`src/rtl/multi_clk_time_manager.sv`:
```
// Emulated multi-clock time base: each emu_clk cycle advances emulated time by the
// smallest remaining interval among active channels and fires the channels that land on it.
module multi_clk_time_manager #(
  parameter int N_CLK          = 4,
  parameter int DT_WIDTH       = 24,
  parameter int T_WIDTH        = 48,
  parameter int DEFAULT_PERIOD = 1000,
  localparam int CW            = (N_CLK > 1) ? $clog2(N_CLK) : 1
) (
  input  logic                emu_clk,
  input  logic                rst,
  input  logic                emu_stall,
  input  logic [N_CLK-1:0]    chan_en,
  input  logic                cfg_valid,
  output logic                cfg_ready,
  input  logic [CW-1:0]       cfg_chan,
  input  logic [DT_WIDTH-1:0] cfg_period,
  input  logic [DT_WIDTH-1:0] cfg_phase,
  output logic [DT_WIDTH-1:0] dt_min,
  output logic [N_CLK-1:0]    clk_en,
  output logic [T_WIDTH-1:0]  t_emu,
  output logic                t_wrap
);

  localparam int NP = 1 << CW;
  localparam int SW = ((T_WIDTH > DT_WIDTH) ? T_WIDTH : DT_WIDTH) + 1;
  localparam logic [DT_WIDTH-1:0] DEF_PERIOD = DT_WIDTH'(DEFAULT_PERIOD);

  logic [DT_WIDTH-1:0] period_reg      [N_CLK];
  logic [DT_WIDTH-1:0] phase_reg       [N_CLK];
  logic [DT_WIDTH-1:0] rem_reg         [N_CLK];
  logic [DT_WIDTH-1:0] pend_period_reg [N_CLK];
  logic                pend_reg        [N_CLK];
  logic                en_q_reg        [N_CLK];
  logic [T_WIDTH-1:0]  t_emu_reg;
  logic                t_wrap_reg;

  logic [N_CLK-1:0]    active;
  logic [NP-1:0]       pend_pad;
  logic [DT_WIDTH-1:0] leaf [NP];
  logic [DT_WIDTH-1:0] tree [NP];
  logic                step;
  logic                cfg_acc;
  logic [DT_WIDTH-1:0] cfg_period_eff;
  logic [SW-1:0]       t_sum;

  // Unused tree leaves and out-of-range channel numbers are padded so they never win the
  // min and never report ready.
  for (genvar gi = 0; gi < NP; gi++) begin : g_leaf
    if (gi < N_CLK) begin : g_real
      assign active[gi]   = chan_en[gi] & en_q_reg[gi];
      assign leaf[gi]     = active[gi] ? rem_reg[gi] : '1;
      assign pend_pad[gi] = pend_reg[gi];
    end else begin : g_pad
      assign leaf[gi]     = '1;
      assign pend_pad[gi] = 1'b1;
    end
  end

  // Balanced min tree, reduced in place level by level.
  always_comb begin
    tree = leaf;
    for (int lvl = 0; lvl < CW; lvl++) begin
      for (int i = 0; i < NP / 2; i++) begin
        if (i < (NP >> (lvl + 1))) begin
          tree[i] = (tree[2*i+1] < tree[2*i]) ? tree[2*i+1] : tree[2*i];
        end
      end
    end
  end

  assign dt_min         = (!rst && !emu_stall && (|active)) ? tree[0] : '0;
  assign step           = (dt_min != '0);
  assign cfg_ready      = !rst && !pend_pad[cfg_chan];
  assign cfg_acc        = cfg_valid & cfg_ready;
  assign cfg_period_eff = (cfg_period == '0) ? DT_WIDTH'(1) : cfg_period;
  assign t_sum          = SW'(t_emu_reg) + SW'(dt_min);
  assign t_emu          = t_emu_reg;
  assign t_wrap         = t_wrap_reg;

  for (genvar gi = 0; gi < N_CLK; gi++) begin : g_chan
    logic cfg_hit;
    logic rise;

    assign clk_en[gi] = rst | (step & active[gi] & (rem_reg[gi] == dt_min));
    assign cfg_hit    = cfg_acc && (cfg_chan == CW'(gi));
    assign rise       = chan_en[gi] & ~en_q_reg[gi];

    always_ff @(posedge emu_clk) begin
      if (rst) begin
        period_reg[gi]      <= DEF_PERIOD;
        phase_reg[gi]       <= '0;
        rem_reg[gi]         <= DEF_PERIOD;
        pend_period_reg[gi] <= DEF_PERIOD;
        pend_reg[gi]        <= 1'b0;
        en_q_reg[gi]        <= 1'b0;
      end else begin
        en_q_reg[gi] <= chan_en[gi];

        if (rise) begin
          rem_reg[gi] <= (phase_reg[gi] != '0) ? phase_reg[gi] : period_reg[gi];
        end else if (step && active[gi]) begin
          if (clk_en[gi]) begin
            rem_reg[gi] <= pend_reg[gi] ? pend_period_reg[gi] : period_reg[gi];
          end else begin
            rem_reg[gi] <= rem_reg[gi] - dt_min;
          end
        end

        // A pending period lands either on the next fire or as soon as the channel is off.
        if (pend_reg[gi] && ((step && clk_en[gi]) || !chan_en[gi])) begin
          period_reg[gi] <= pend_period_reg[gi];
          pend_reg[gi]   <= 1'b0;
        end

        // cfg_hit implies pend_reg is clear, so it never collides with the commit above.
        if (cfg_hit) begin
          phase_reg[gi] <= cfg_phase;
          if (!chan_en[gi]) begin
            period_reg[gi] <= cfg_period_eff;
          end else begin
            pend_reg[gi]        <= 1'b1;
            pend_period_reg[gi] <= cfg_period_eff;
          end
        end
      end
    end
  end

  always_ff @(posedge emu_clk) begin
    if (rst) begin
      t_emu_reg  <= '0;
      t_wrap_reg <= 1'b0;
    end else if (step) begin
      t_emu_reg <= t_sum[T_WIDTH-1:0];
      if (|t_sum[SW-1:T_WIDTH]) begin
        t_wrap_reg <= 1'b1;
      end
    end
  end

endmodule
```
`config.mk`:
```
export PLATFORM = ihp-sg13g2
export DESIGN_NAME = multi_clk_time_manager
export DESIGN_NICKNAME = d
export VERILOG_FILES = /design/src/rtl/multi_clk_time_manager.sv
export SDC_FILE = /design/constraint.sdc
export NUM_CORES = 1
export LEC_CHECK = 0
export BUFFER_PORTS_ARGS = -buffer_cell sg13g2_buf_2
export CAP_MARGIN = 20
export CORE_MARGIN = 20
export CORE_UTILIZATION = 50
export DETAILED_ROUTE_END_ITERATION = 12
export PLACE_DENSITY = 0.79
export SETUP_SLACK_MARGIN = 0.05
export SYNTH_ARGS = -nofsm -noshare
export SYNTH_HDL_FRONTEND = slang
export SYNTH_SLANG_ARGS = --single-unit
```
`constraint.sdc`:
```
create_clock -name emu_clk -period 5.97 [get_ports emu_clk]
set_clock_uncertainty 0.2 [all_clocks]
set_input_delay 0.8955 -clock emu_clk [delete_from_list [all_inputs] [get_ports emu_clk]]
set_output_delay 0.8955 -clock emu_clk [all_outputs]
set_load 0.01 [all_outputs]
```
-- After elaboration in Yosys (flattened, before gate mapping)
Memories as Yosys holds them, arrays and structs flattened.
Index checks and enable logic that the tools add are counted.
Widths: inputs -> output; s select.
- RAM bits: 392
- output and inout port bits: 78
- memories: 6
- flip-flop bits (word level): 49
- input port bits: 58
- reduce and logical (&&, ||, !) cells: 39
- bitwise logic cells: 65
- add/subtract/negate cells: 5
- $lt $le $gt $ge: 4
- mux-type cells: 170
- eq/ne operators: 7
- memories (name ; depth ; width ; rd ports ; clocked after memory_dff ; wr ports ; RTL line ; text):
    pend_period_reg ; 4 ; 24 ; 4 ; 0 ; 4 ; 32 ; logic [DT_WIDTH-1:0] pend_period_reg [N_CLK];
    period_reg ; 4 ; 24 ; 4 ; 0 ; 4 ; 29 ; logic [DT_WIDTH-1:0] period_reg [N_CLK];
    phase_reg ; 4 ; 24 ; 4 ; 0 ; 4 ; 30 ; logic [DT_WIDTH-1:0] phase_reg [N_CLK];
    rem_reg ; 4 ; 24 ; 4 ; 0 ; 4 ; 31 ; logic [DT_WIDTH-1:0] rem_reg [N_CLK];
    en_q_reg ; 4 ; 1 ; 4 ; 0 ; 4 ; 34 ; logic en_q_reg [N_CLK];
    pend_reg ; 4 ; 1 ; 4 ; 0 ; 4 ; 33 ; logic pend_reg [N_CLK];
- operator list (kind ; number):
    $mux 24 ; 45
    $mux 1 ; 124
    $reduce_bool 24->1 ; 5
    $eq 24x24->1 ; 4
    $sub 24x24->24 ; 4
    $lt 24x24->1 ; 3
    $add 48x24->49 ; 1
    $or 1x1->1 ; 44
    $logic_not 24->1 ; 1
    $logic_and 1x1->1 ; 19
    $and 1x1->1 ; 17
    $logic_not 1->1 ; 7
    $eq 2x2->1 const B ; 2
    $logic_or 1x1->1 ; 4
    $not 1->1 ; 4
    $reduce_or 4->1 ; 1
    $lt 2x3->1 const B ; 1
    $bmux 1 s2 ; 1
    $eq 2x1->1 const B ; 1
    $logic_not 2->1 ; 1
    $reduce_and 2->1 ; 1

-- Depth between registers and ports, before layout
Gate-level depths: netlist of run 1.
- depth in word-level cells: 19
- gate-level depth with buffers: 52

-- Worst setup path before layout of run 1
Ideal clock, no wire load.
- kind: input to register
- start point: in chan_en[2]
- end point: reg t_emu_reg[29] (netlist: t_emu[29])
- cell stages on the path: 48
- path slack: -0.052 ns
- library setup time: 0.125 ns
- arrival: 5.696 ns
- required time: 5.645 ns
- path through: buf_8 and2_1 buf_8 buf_16 a221oi_1 or4_1 nor4_2 nand3_1 o21ai_1 buf_8 mux2_1 nor3_2 a221oi_1 a221oi_1 nand4_1 and4_1 buf_8 or4_1 [12 not listed] buf_4 a221oi_1 buf_4 o21ai_1 buf_2 a221oi_1 nor4_2 a22oi_1 or3_1 buf_2 o21ai_1 and3_2 buf_8 or2_2 buf_8 buf_16 o21ai_1 a21oi_2
- word-level cells in the longest chain between the ends: 8
- elaborated cells between the ends (all ways): 11
- classes of those cells: add/sub: 1; order compare: 2; mux: 4; bitwise: 1; reduce/logical: 3
- RTL lines (element ; RTL line ; text):
    start, declared ; 13 ; input logic [N_CLK-1:0] chan_en,
    $and 1x1->1 (*) ; 51 ; assign active[gi] = chan_en[gi] & en_q_reg[gi];
    $mux 24 ; 52 ; assign leaf[gi] = active[gi] ? rem_reg[gi] : '1;
    $lt 24x24->1 ; 66 ; tree[i] = (tree[2*i+1] < tree[2*i]) ? tree[2*i+1] : tree[2*i];
    $mux 24 ; 66 ;
    $lt 24x24->1 ; 66 ;
    $mux 24 ; 66 ;
    $mux 24 (*) ; 72 ; assign dt_min = (!rst && !emu_stall && (|active)) ? tree[0] : '0;
    net dt_min[0] ; 19 ; output logic [DT_WIDTH-1:0] dt_min,
    $add 48x24->49 / $reduce_bool 24->1 (equally long branches) ; 77, 73 ;
    end signal, assigned ; 135 ; t_emu_reg <= t_sum[T_WIDTH-1:0];
    end, declared ; 35 ; logic [T_WIDTH-1:0] t_emu_reg;
The timed path passes the listed nets; every way through them passes the cells marked *.
A chain may end at the register's enable or synchronous reset.

==> summary.md, run 1 <==
| Metric | Value |
|---|---|
| Status | `complete, but fails checks` |
| Failing checks | `negative setup slack` |
| Ant diodes | `0` |
| Cell with the most instances after synthesis | `o21ai_1` |
| Area growth syn-to-layout | `22.0%` |
| Max-Cap Viols | `0` |
| Max-fanout violation count | `0` |
| Pin count of the biggest net entering global routing | `9` |
| Tapcell Cnt | `0` |
| Hold Path Cell Cnt | `2` |
| Fin nets | `5675` |
| Residual DRC count | `0` |
| Wire length on Metal2 | `74.8 mm` |
| Netlist cell types | `47` |
| Delay-heaviest family, CP | `buffers and inverters` |
| Die area | `149000 um^2` |
| Reg2reg path depth | `49` |
| Initial Util | `0.510` |
| Crit path buf inv count | `22` |
| F_max | `158 MHz` |
| Root Buffer | `buf_16` |
| Share of cells above drive strength 1 | `0.123` |
| Die X | `386 um` |
| Leading cell types by count after synthesis | `o21ai_1 (515), nand2_1 (474), dfrbpq_1 (441)` |
| CP dominant cell by count | `buf_1` |
| Max-slew headroom | `0.655` |
| CP required | `5.96 ns` |
| Clk sinks | `441` |
| Kind of critical path | `in2reg` |
| Initial antenna violation count | `0` |
| Sequential area share after synthesis | `0.360` |
| Ys Warns | `1` |
| Top cell type's share of synthesized area | `0.360` |
| Register Area | `21600 um^2` |
| Buffers on Ports | `135` |
| Power Dens Cells | `132 nW/um^2` |
| Multi-input gate area | `32500 um^2` |
| Vias in the first global route | `33518` |
| Total grt overflow | `0` |
| CP startpoint kind | `primary input` |
| Design area | `73200 um^2` |
| DP HPWL | `143 mm` |
| Leak pwr | `3220 nW` |
| Hold Path Class | `reg2reg` |
| RSZ-0062 raised after global routing | `yes` |
| Placed Area | `67300 um^2` |
| Final setup vio count | `57` |
| Via count | `37263` |
| Tot GR Track Use | `0.148` |
| Final WS setup | `-0.378 ns` |
| Fillers | `6155` |
| Synth area leaders | `dfrbpq_1 (36%), o21ai_1 (7.8%), nand2_1 (5.7%)` |
| Cell area after synthesis | `60000 um^2` |
| Hold Vio Cnt, Final | `0` |
| First-pass GRT wire length | `254 mm` |
| CTS Buf Count | `65` |
| Routed len/inst | `32.2 um` |
| I/O pin count | `136` |
| Top_reg_cell synth | `dfrbpq_1` |
| Hold_ws | `0.0919 ns` |
| Placer Congestion | `0.629` |
| Final ANT Viol Nets | `0` |
| Max FO, Critical Path | `7` |
| FF+latch count, synth | `441` |
| Crit path time final | `6.35 ns` |
| Yosys top cell by area | `dfrbpq_1` |
| Final critical-path share of the clock period | `1.06` |
| Row cnt | `90` |
| Clock insertion delay at the later pin of the skew report | `0.30 ns` |
| Post-CTS Hold Fix Bufs | `0` |
| Crit end category | `flop` |
| Slowest cell on crit path | `a221oi_1` |
| Syn_area_per_cell | `13.8 um^2` |
| Crit path depth | `50` |
| Max H-tree Level | `3` |
| WL final | `181 mm` |
| Final Max Slew Viols | `0` |
| Metal3 wire length | `82.9 mm` |
| Detailed Routing Iterations Pass 1 | `5` |
| Die height | `386 um` |
| Metal4 wire length | `21.2 mm` |
| Drt first-iter violations | `3920` |
| Worst Tran Pin Value | `0.864 ns` |
| Average vias per placed instance | `6.63` |
| Gate Count Post-Synth | `4356` |
| TritonCTS clock tree | `built` |
| Max IR drop VDD | `2940 uV` |
| Arr. time, crit path | `6.33 ns` |
| Clk buf depth | `3` |
| Core area | `118000 um^2` |
| Worst-path clk slew | `0.02 ns` |
| Max stage delay on crit path | `0.27 ns` |
layout make-up:
type / instances / share of cell area
clock buffer: 66 / 0.0409
clock inverter: 1 / 0.0000743
inverter: 197 / 0.0161
multi-input combinational: 3183 / 0.444
sequential: 441 / 0.295
tie: 441 / 0.0437
timing repair buffer: 1288 / 0.160
logic make-up (layout without fill, tap and decap cells):
| family | after synthesis | in the layout | synth area share |
|---|---|---|---|
| flops | 441 | 441 | 0.360 |
| other cells | 1 | 441 | 0.000121 |
| simple gates | 1719 | 1719 | 0.251 |
| mux | 100 | 100 | 0.0306 |
| xor+xnor | 201 | 201 | 0.0486 |
| buf+inv | 731 | 1552 | 0.110 |
| compound gates | 1163 | 1163 | 0.199 |
tightest hold or removal path, stage by stage (launching register included):
cell and delay, ns:
dfrbpq_1 0.17, nand3b_1 0.05, o21ai_1 0.04
per-layer routing:
layer / track usage / part of all wire / vias to the layer above
Metal2: 0.327 / 0.41 / 16881
Metal1: - / - / 17330
Metal5: 0.000638 / 0.010 / -
Metal3: 0.256 / 0.46 / 2847
Metal4: 0.0171 / 0.12 / 205
per-stage QoR:
stage / worst slack [ns] / cells / util / setup TNS, ns / power (W)
finish: -0.378 / 5617 / 0.622 / -9.39 / 0.00968
global route: -0.442 / 5617 / 0.622 / -17.95 / 0.00995
floorplan: 0.0557 / 4796 / - / 0 / 0.00599
global placement: -0.397 / 5386 / 0.572 / -27.27 / 0.00670
detailed placement: -0.595 / 5386 / 0.572 / -58.37 / 0.00675
CTS: -0.00963 / 5518 / 0.603 / -0.00963 / 0.00928
path summary, 6_finish.rpt:
kind                          start           endpoint  slack (ns)
setup reg to reg        en_q_reg[3]     rem_reg[2][13]       -0.18
hold / removal    period_reg[2][22]  period_reg[2][22]        0.09
hold reg to reg   period_reg[2][22]  period_reg[2][22]        0.09
setup / recovery         chan_en[3]     rem_reg[2][13]       -0.38
cell usage in the layout (no fill, tap or decap), types with 25 or more instances in the layout:
master / n
nand3b_1: 66
nand4_1: 57
buf_16: 73
nor2b_1: 96
a21oi_1: 207
nor4_2: 35
a22oi_1: 175
nor3_1: 95
buf_2: 287
xor2_1: 30
buf_8: 66
nand3_1: 101
o21ai_1: 515
xnor2_1: 171
tiehi: 441
or2_1: 25
and2_1: 53
buf_1: 859
a221oi_1: 109
buf_4: 69
nand2_1: 461
nor2_1: 304
nand2b_1: 237
a21oi_2: 33
mux2_1: 92
nor4_1: 48
nor3_2: 25
inv_1: 174
a21o_1: 116
dfrbpq_1: 441
what timing repair did:
action                                 CTS  global route
resized for setup                       48           231
setup endpoints to repair              105           194
setup buffers                           65           127
endpoints found under the hold margin    0             0
pin swaps                               33           217
power breakdown:
group | switching [W] | internal [W] | total (W)
logic | 0.00156 | 0.00116 | 0.00272
clock network | 0.000903 | 0.00161 | 0.00251
registers | 0.000232 | 0.00421 | 0.00444
total | 0.00270 | 0.00698 | 0.00968
Note: power is estimated with default switching activity, not from simulation.
==> run 2: changes to the inputs <==
Settings changed: CORE_ASPECT_RATIO from default to 1.1, PLACE_DENSITY 0.79 to 0.77.
Clock period 5.97 ns to 6.6 ns, I/O delays scaled along.
==> run 2 against run 1 <==
Net effect:
- the run now ends clean
- sequential power decreased by 9.7%
- combinational power decreased by 29%
- final cell count decreased by 11%
- total power decreased by 15%
- sequential cell count unchanged
- critical path type is now in2out
- largest cell class unchanged
- largest power group unchanged
- highest routed layer unchanged
==> summary.md, run 2 (synthesis gave the netlist of run 1 again) <==
| Metric | Value |
|---|---|
| Vias in the first global route | `31426 (-6.2%)` |
| Final Max Slew Viols | `0 (unchanged)` |
| Root Buffer | `buf_16` |
| CP dominant cell by count | `buf_2` |
| Fin nets | `5052 (-11%)` |
| Register Area | `21600 um^2 (unchanged)` |
| CP required | `5.41 ns (-0.55 ns)` |
| Commonest non-fill, non-tap cells in the layout | `o21ai_1 (515), nand2_1 (473), buf_1 (448)` |
| Residual DRC count | `0 (unchanged)` |
| Most common cell after layout, fill and taps aside | `o21ai_1` |
| Clock insertion delay at the later pin of the skew report | `0.30 ns (about the same)` |
| Slowest cell on crit path | `mux2_1` |
| CP startpoint kind | `primary input` |
| Total grt overflow | `0 (unchanged)` |
| Hold Path Cell Cnt | `2 (unchanged)` |
| Die height | `403 um (+4.4%)` |
| Detailed Routing Iterations Pass 1 | `5 (unchanged)` |
| Final Util | `0.560 (-0.0621)` |
| Final ANT Viol Nets | `0 (unchanged)` |
| Power Dens Cells | `124 nW/um^2 (-6.1%)` |
| R2R setup slack | `0.51 ns (+0.69 ns)` |
| Max H-tree Level | `3 (unchanged)` |
| Clk sinks | `441 (unchanged)` |
| First-pass GRT wire length | `241 mm (-5.2%)` |
| Die area | `149000 um^2 (about the same)` |
| Max-slew headroom | `0.645 (-0.0106)` |
| Final critical-path share of the clock period | `0.976` |
| Row cnt | `95 (+5.6%)` |
| Tot GR Track Use | `0.140 (-0.00813)` |
| Tapcell Cnt | `0 (unchanged)` |
| Average vias per placed instance | `6.77 (+2.0%)` |
| Final WS setup | `0.156 ns (+0.533 ns)` |
| F_max | `155 MHz` |
| Status | `completed` |
| Crit end category | `output pin` |
| Routed len/inst | `33.6 um (+4.3%)` |
| Pin count of the biggest net entering global routing | `9 (unchanged)` |
| Worst flop-to-flop path startpoint | `en_q_reg[2]` |
| Max IR drop VDD | `4360 uV (+48%)` |
| CTS Buf Count | `65 (unchanged)` |
| Area growth syn-to-layout | `10.5%` |
| Initial antenna violation count | `0 (unchanged)` |
| Initial Util | `0.507 (-0.00293)` |
| Final setup vio count | `0 (-100%)` |
| Max-Cap Viols | `0 (unchanged)` |
| Share of cells above drive strength 1 | `0.0775 (-0.0452)` |
| Worst Tran Pin Value | `0.890 ns (+0.0265 ns)` |
| Total power | `0.00823 W (-15%)` |
| Max FO, Critical Path | `8 (+1)` |
| Core area | `118000 um^2 (+0.58%)` |
| Reg2Reg Capture Point | `rem_reg[2][22]` |
| Clk buf depth | `3 (unchanged)` |
| Total negative slack | `0 ns (+9.39 ns)` |
| Drt first-iter violations | `3217 (-18%)` |
| WL final | `168 mm (-7.2%)` |
| Buffers on Ports | `135 (unchanged)` |
| Hold Crit Endpoint | `rem_reg[1][5]` |
| Crit path time final | `6.44 ns` |
| Post-CTS Hold Fix Bufs | `0 (unchanged)` |
| Placer Congestion | `0.621 (-1.3%)` |
| Multi-input gate area | `32000 um^2 (-1.8%)` |
| Kind of critical path | `in2out` |
| Arr. time, crit path | `5.25 ns (-1.08 ns)` |
| Hold Vio Cnt, Final | `0 (unchanged)` |
| Worst-path clk slew | `0.03 ns (about the same)` |
| Max stage delay on crit path | `0.21 ns (-0.06 ns)` |
| I/O pin count | `136 (unchanged)` |
| Leak pwr | `3570 nW (+11%)` |
| HP Start | `period_reg[1][5]` |
| Fillers | `6738 (+9.5%)` |
| Hold Path Class | `reg2reg` |
| Reg2reg path depth | `42 (-14%)` |
| Max-fanout violation count | `0 (unchanged)` |
| Ant diodes | `0 (unchanged)` |
| Pre-CTS setup slack | `-0.359 ns (+0.237 ns)` |
| Via count | `33785 (-9.3%)` |
| TritonCTS clock tree | `built` |
| DP HPWL | `134 mm (-6.4%)` |
| Die X | `370 um (-4.2%)` |
==> run 2: cell types whose count changed in the layout (fill, tap and decap cells not counted), moves of 7 or more <==
cell / delta
nand2_1: +12
nand2_2: -12
nor4_1: +22
nor3_2: -16
a21oi_2: -23
nor3_1: +16
buf_1: -411
buf_4: -50
a21oi_1: +23
buf_2: -92
nor4_2: -22
buf_8: -63
buf_16: -7
==> run 2: what timing repair did <==
action                                  4_1_cts  5_1_grt
pin swaps                                     4       35
setup buffers                                 8       50
endpoints found under the setup margin        8      122
resized for setup                            16       77
==> run 2: metal layers <==
metal   track usage  up-vias  routed length (um)
Metal1            -    16059                   -
Metal2        0.312    15392               70300
Metal3        0.232     2155               76100
Metal4       0.0225      179               19400
Metal5      0.00191        -                1770
==> run 2: cell type report <==
class                   instances  share of cell area
inverters                     197              0.0176
multi-input cells            3183               0.482
repair buffers                665              0.0810
flip-flops and latches        441               0.326
tie cells                     441              0.0483
clock inverters                 1           0.0000821
clock buffers                  66              0.0452
==> run 2: worst max-delay path, delay by kind of cell <==
| kind | cells | cell delay (ns) |
|---|---|---|
| xor+xnor | 2 | 0.26 |
| mux | 2 | 0.38 |
| compound gates | 4 | 0.58 |
| buf+inv | 8 | 1.02 |
| simple gates | 14 | 2.01 |
==> run 2: worst max-delay path by stage <==
stage / start / endpoint / slack (ns) / depth (start not counted)
2_1_floorplan: chan_en[2] / t_emu[29] / 0.48 / 48
3_5_place_dp: chan_en[3] / period_reg[2][8] / -0.36 / 37
4_1_cts: chan_en[3] / clk_en[2] / 0.05 / 32
6_report: chan_en[1] / clk_en[0] / 0.16 / 30
3_3_place_gp: chan_en[3] / period_reg[2][8] / -0.20 / 38
5_1_grt: chan_en[1] / t_emu[26] / -0.04 / 39
==> run 2: report_power, final <==
group | switching, W | total (W) | internal (W)
logic | 0.00120 | 0.00193 | 0.000733
registers | 0.000202 | 0.00401 | 0.00381
clock network | 0.000826 | 0.00228 | 0.00145
==> run 2: stage by stage <==
step | instances | hold WS, ns | instance area, um^2
finish | 4994 | 0.0878 | 66300
CTS | 4944 | 0.0714 | 65600
global route | 4994 | 0.0907 | 66300
detailed placement | 4869 | 0.0793 | 62500
floorplan | 4796 | 0.0624 | 63200
global placement | 4869 | 0.0805 | 62500
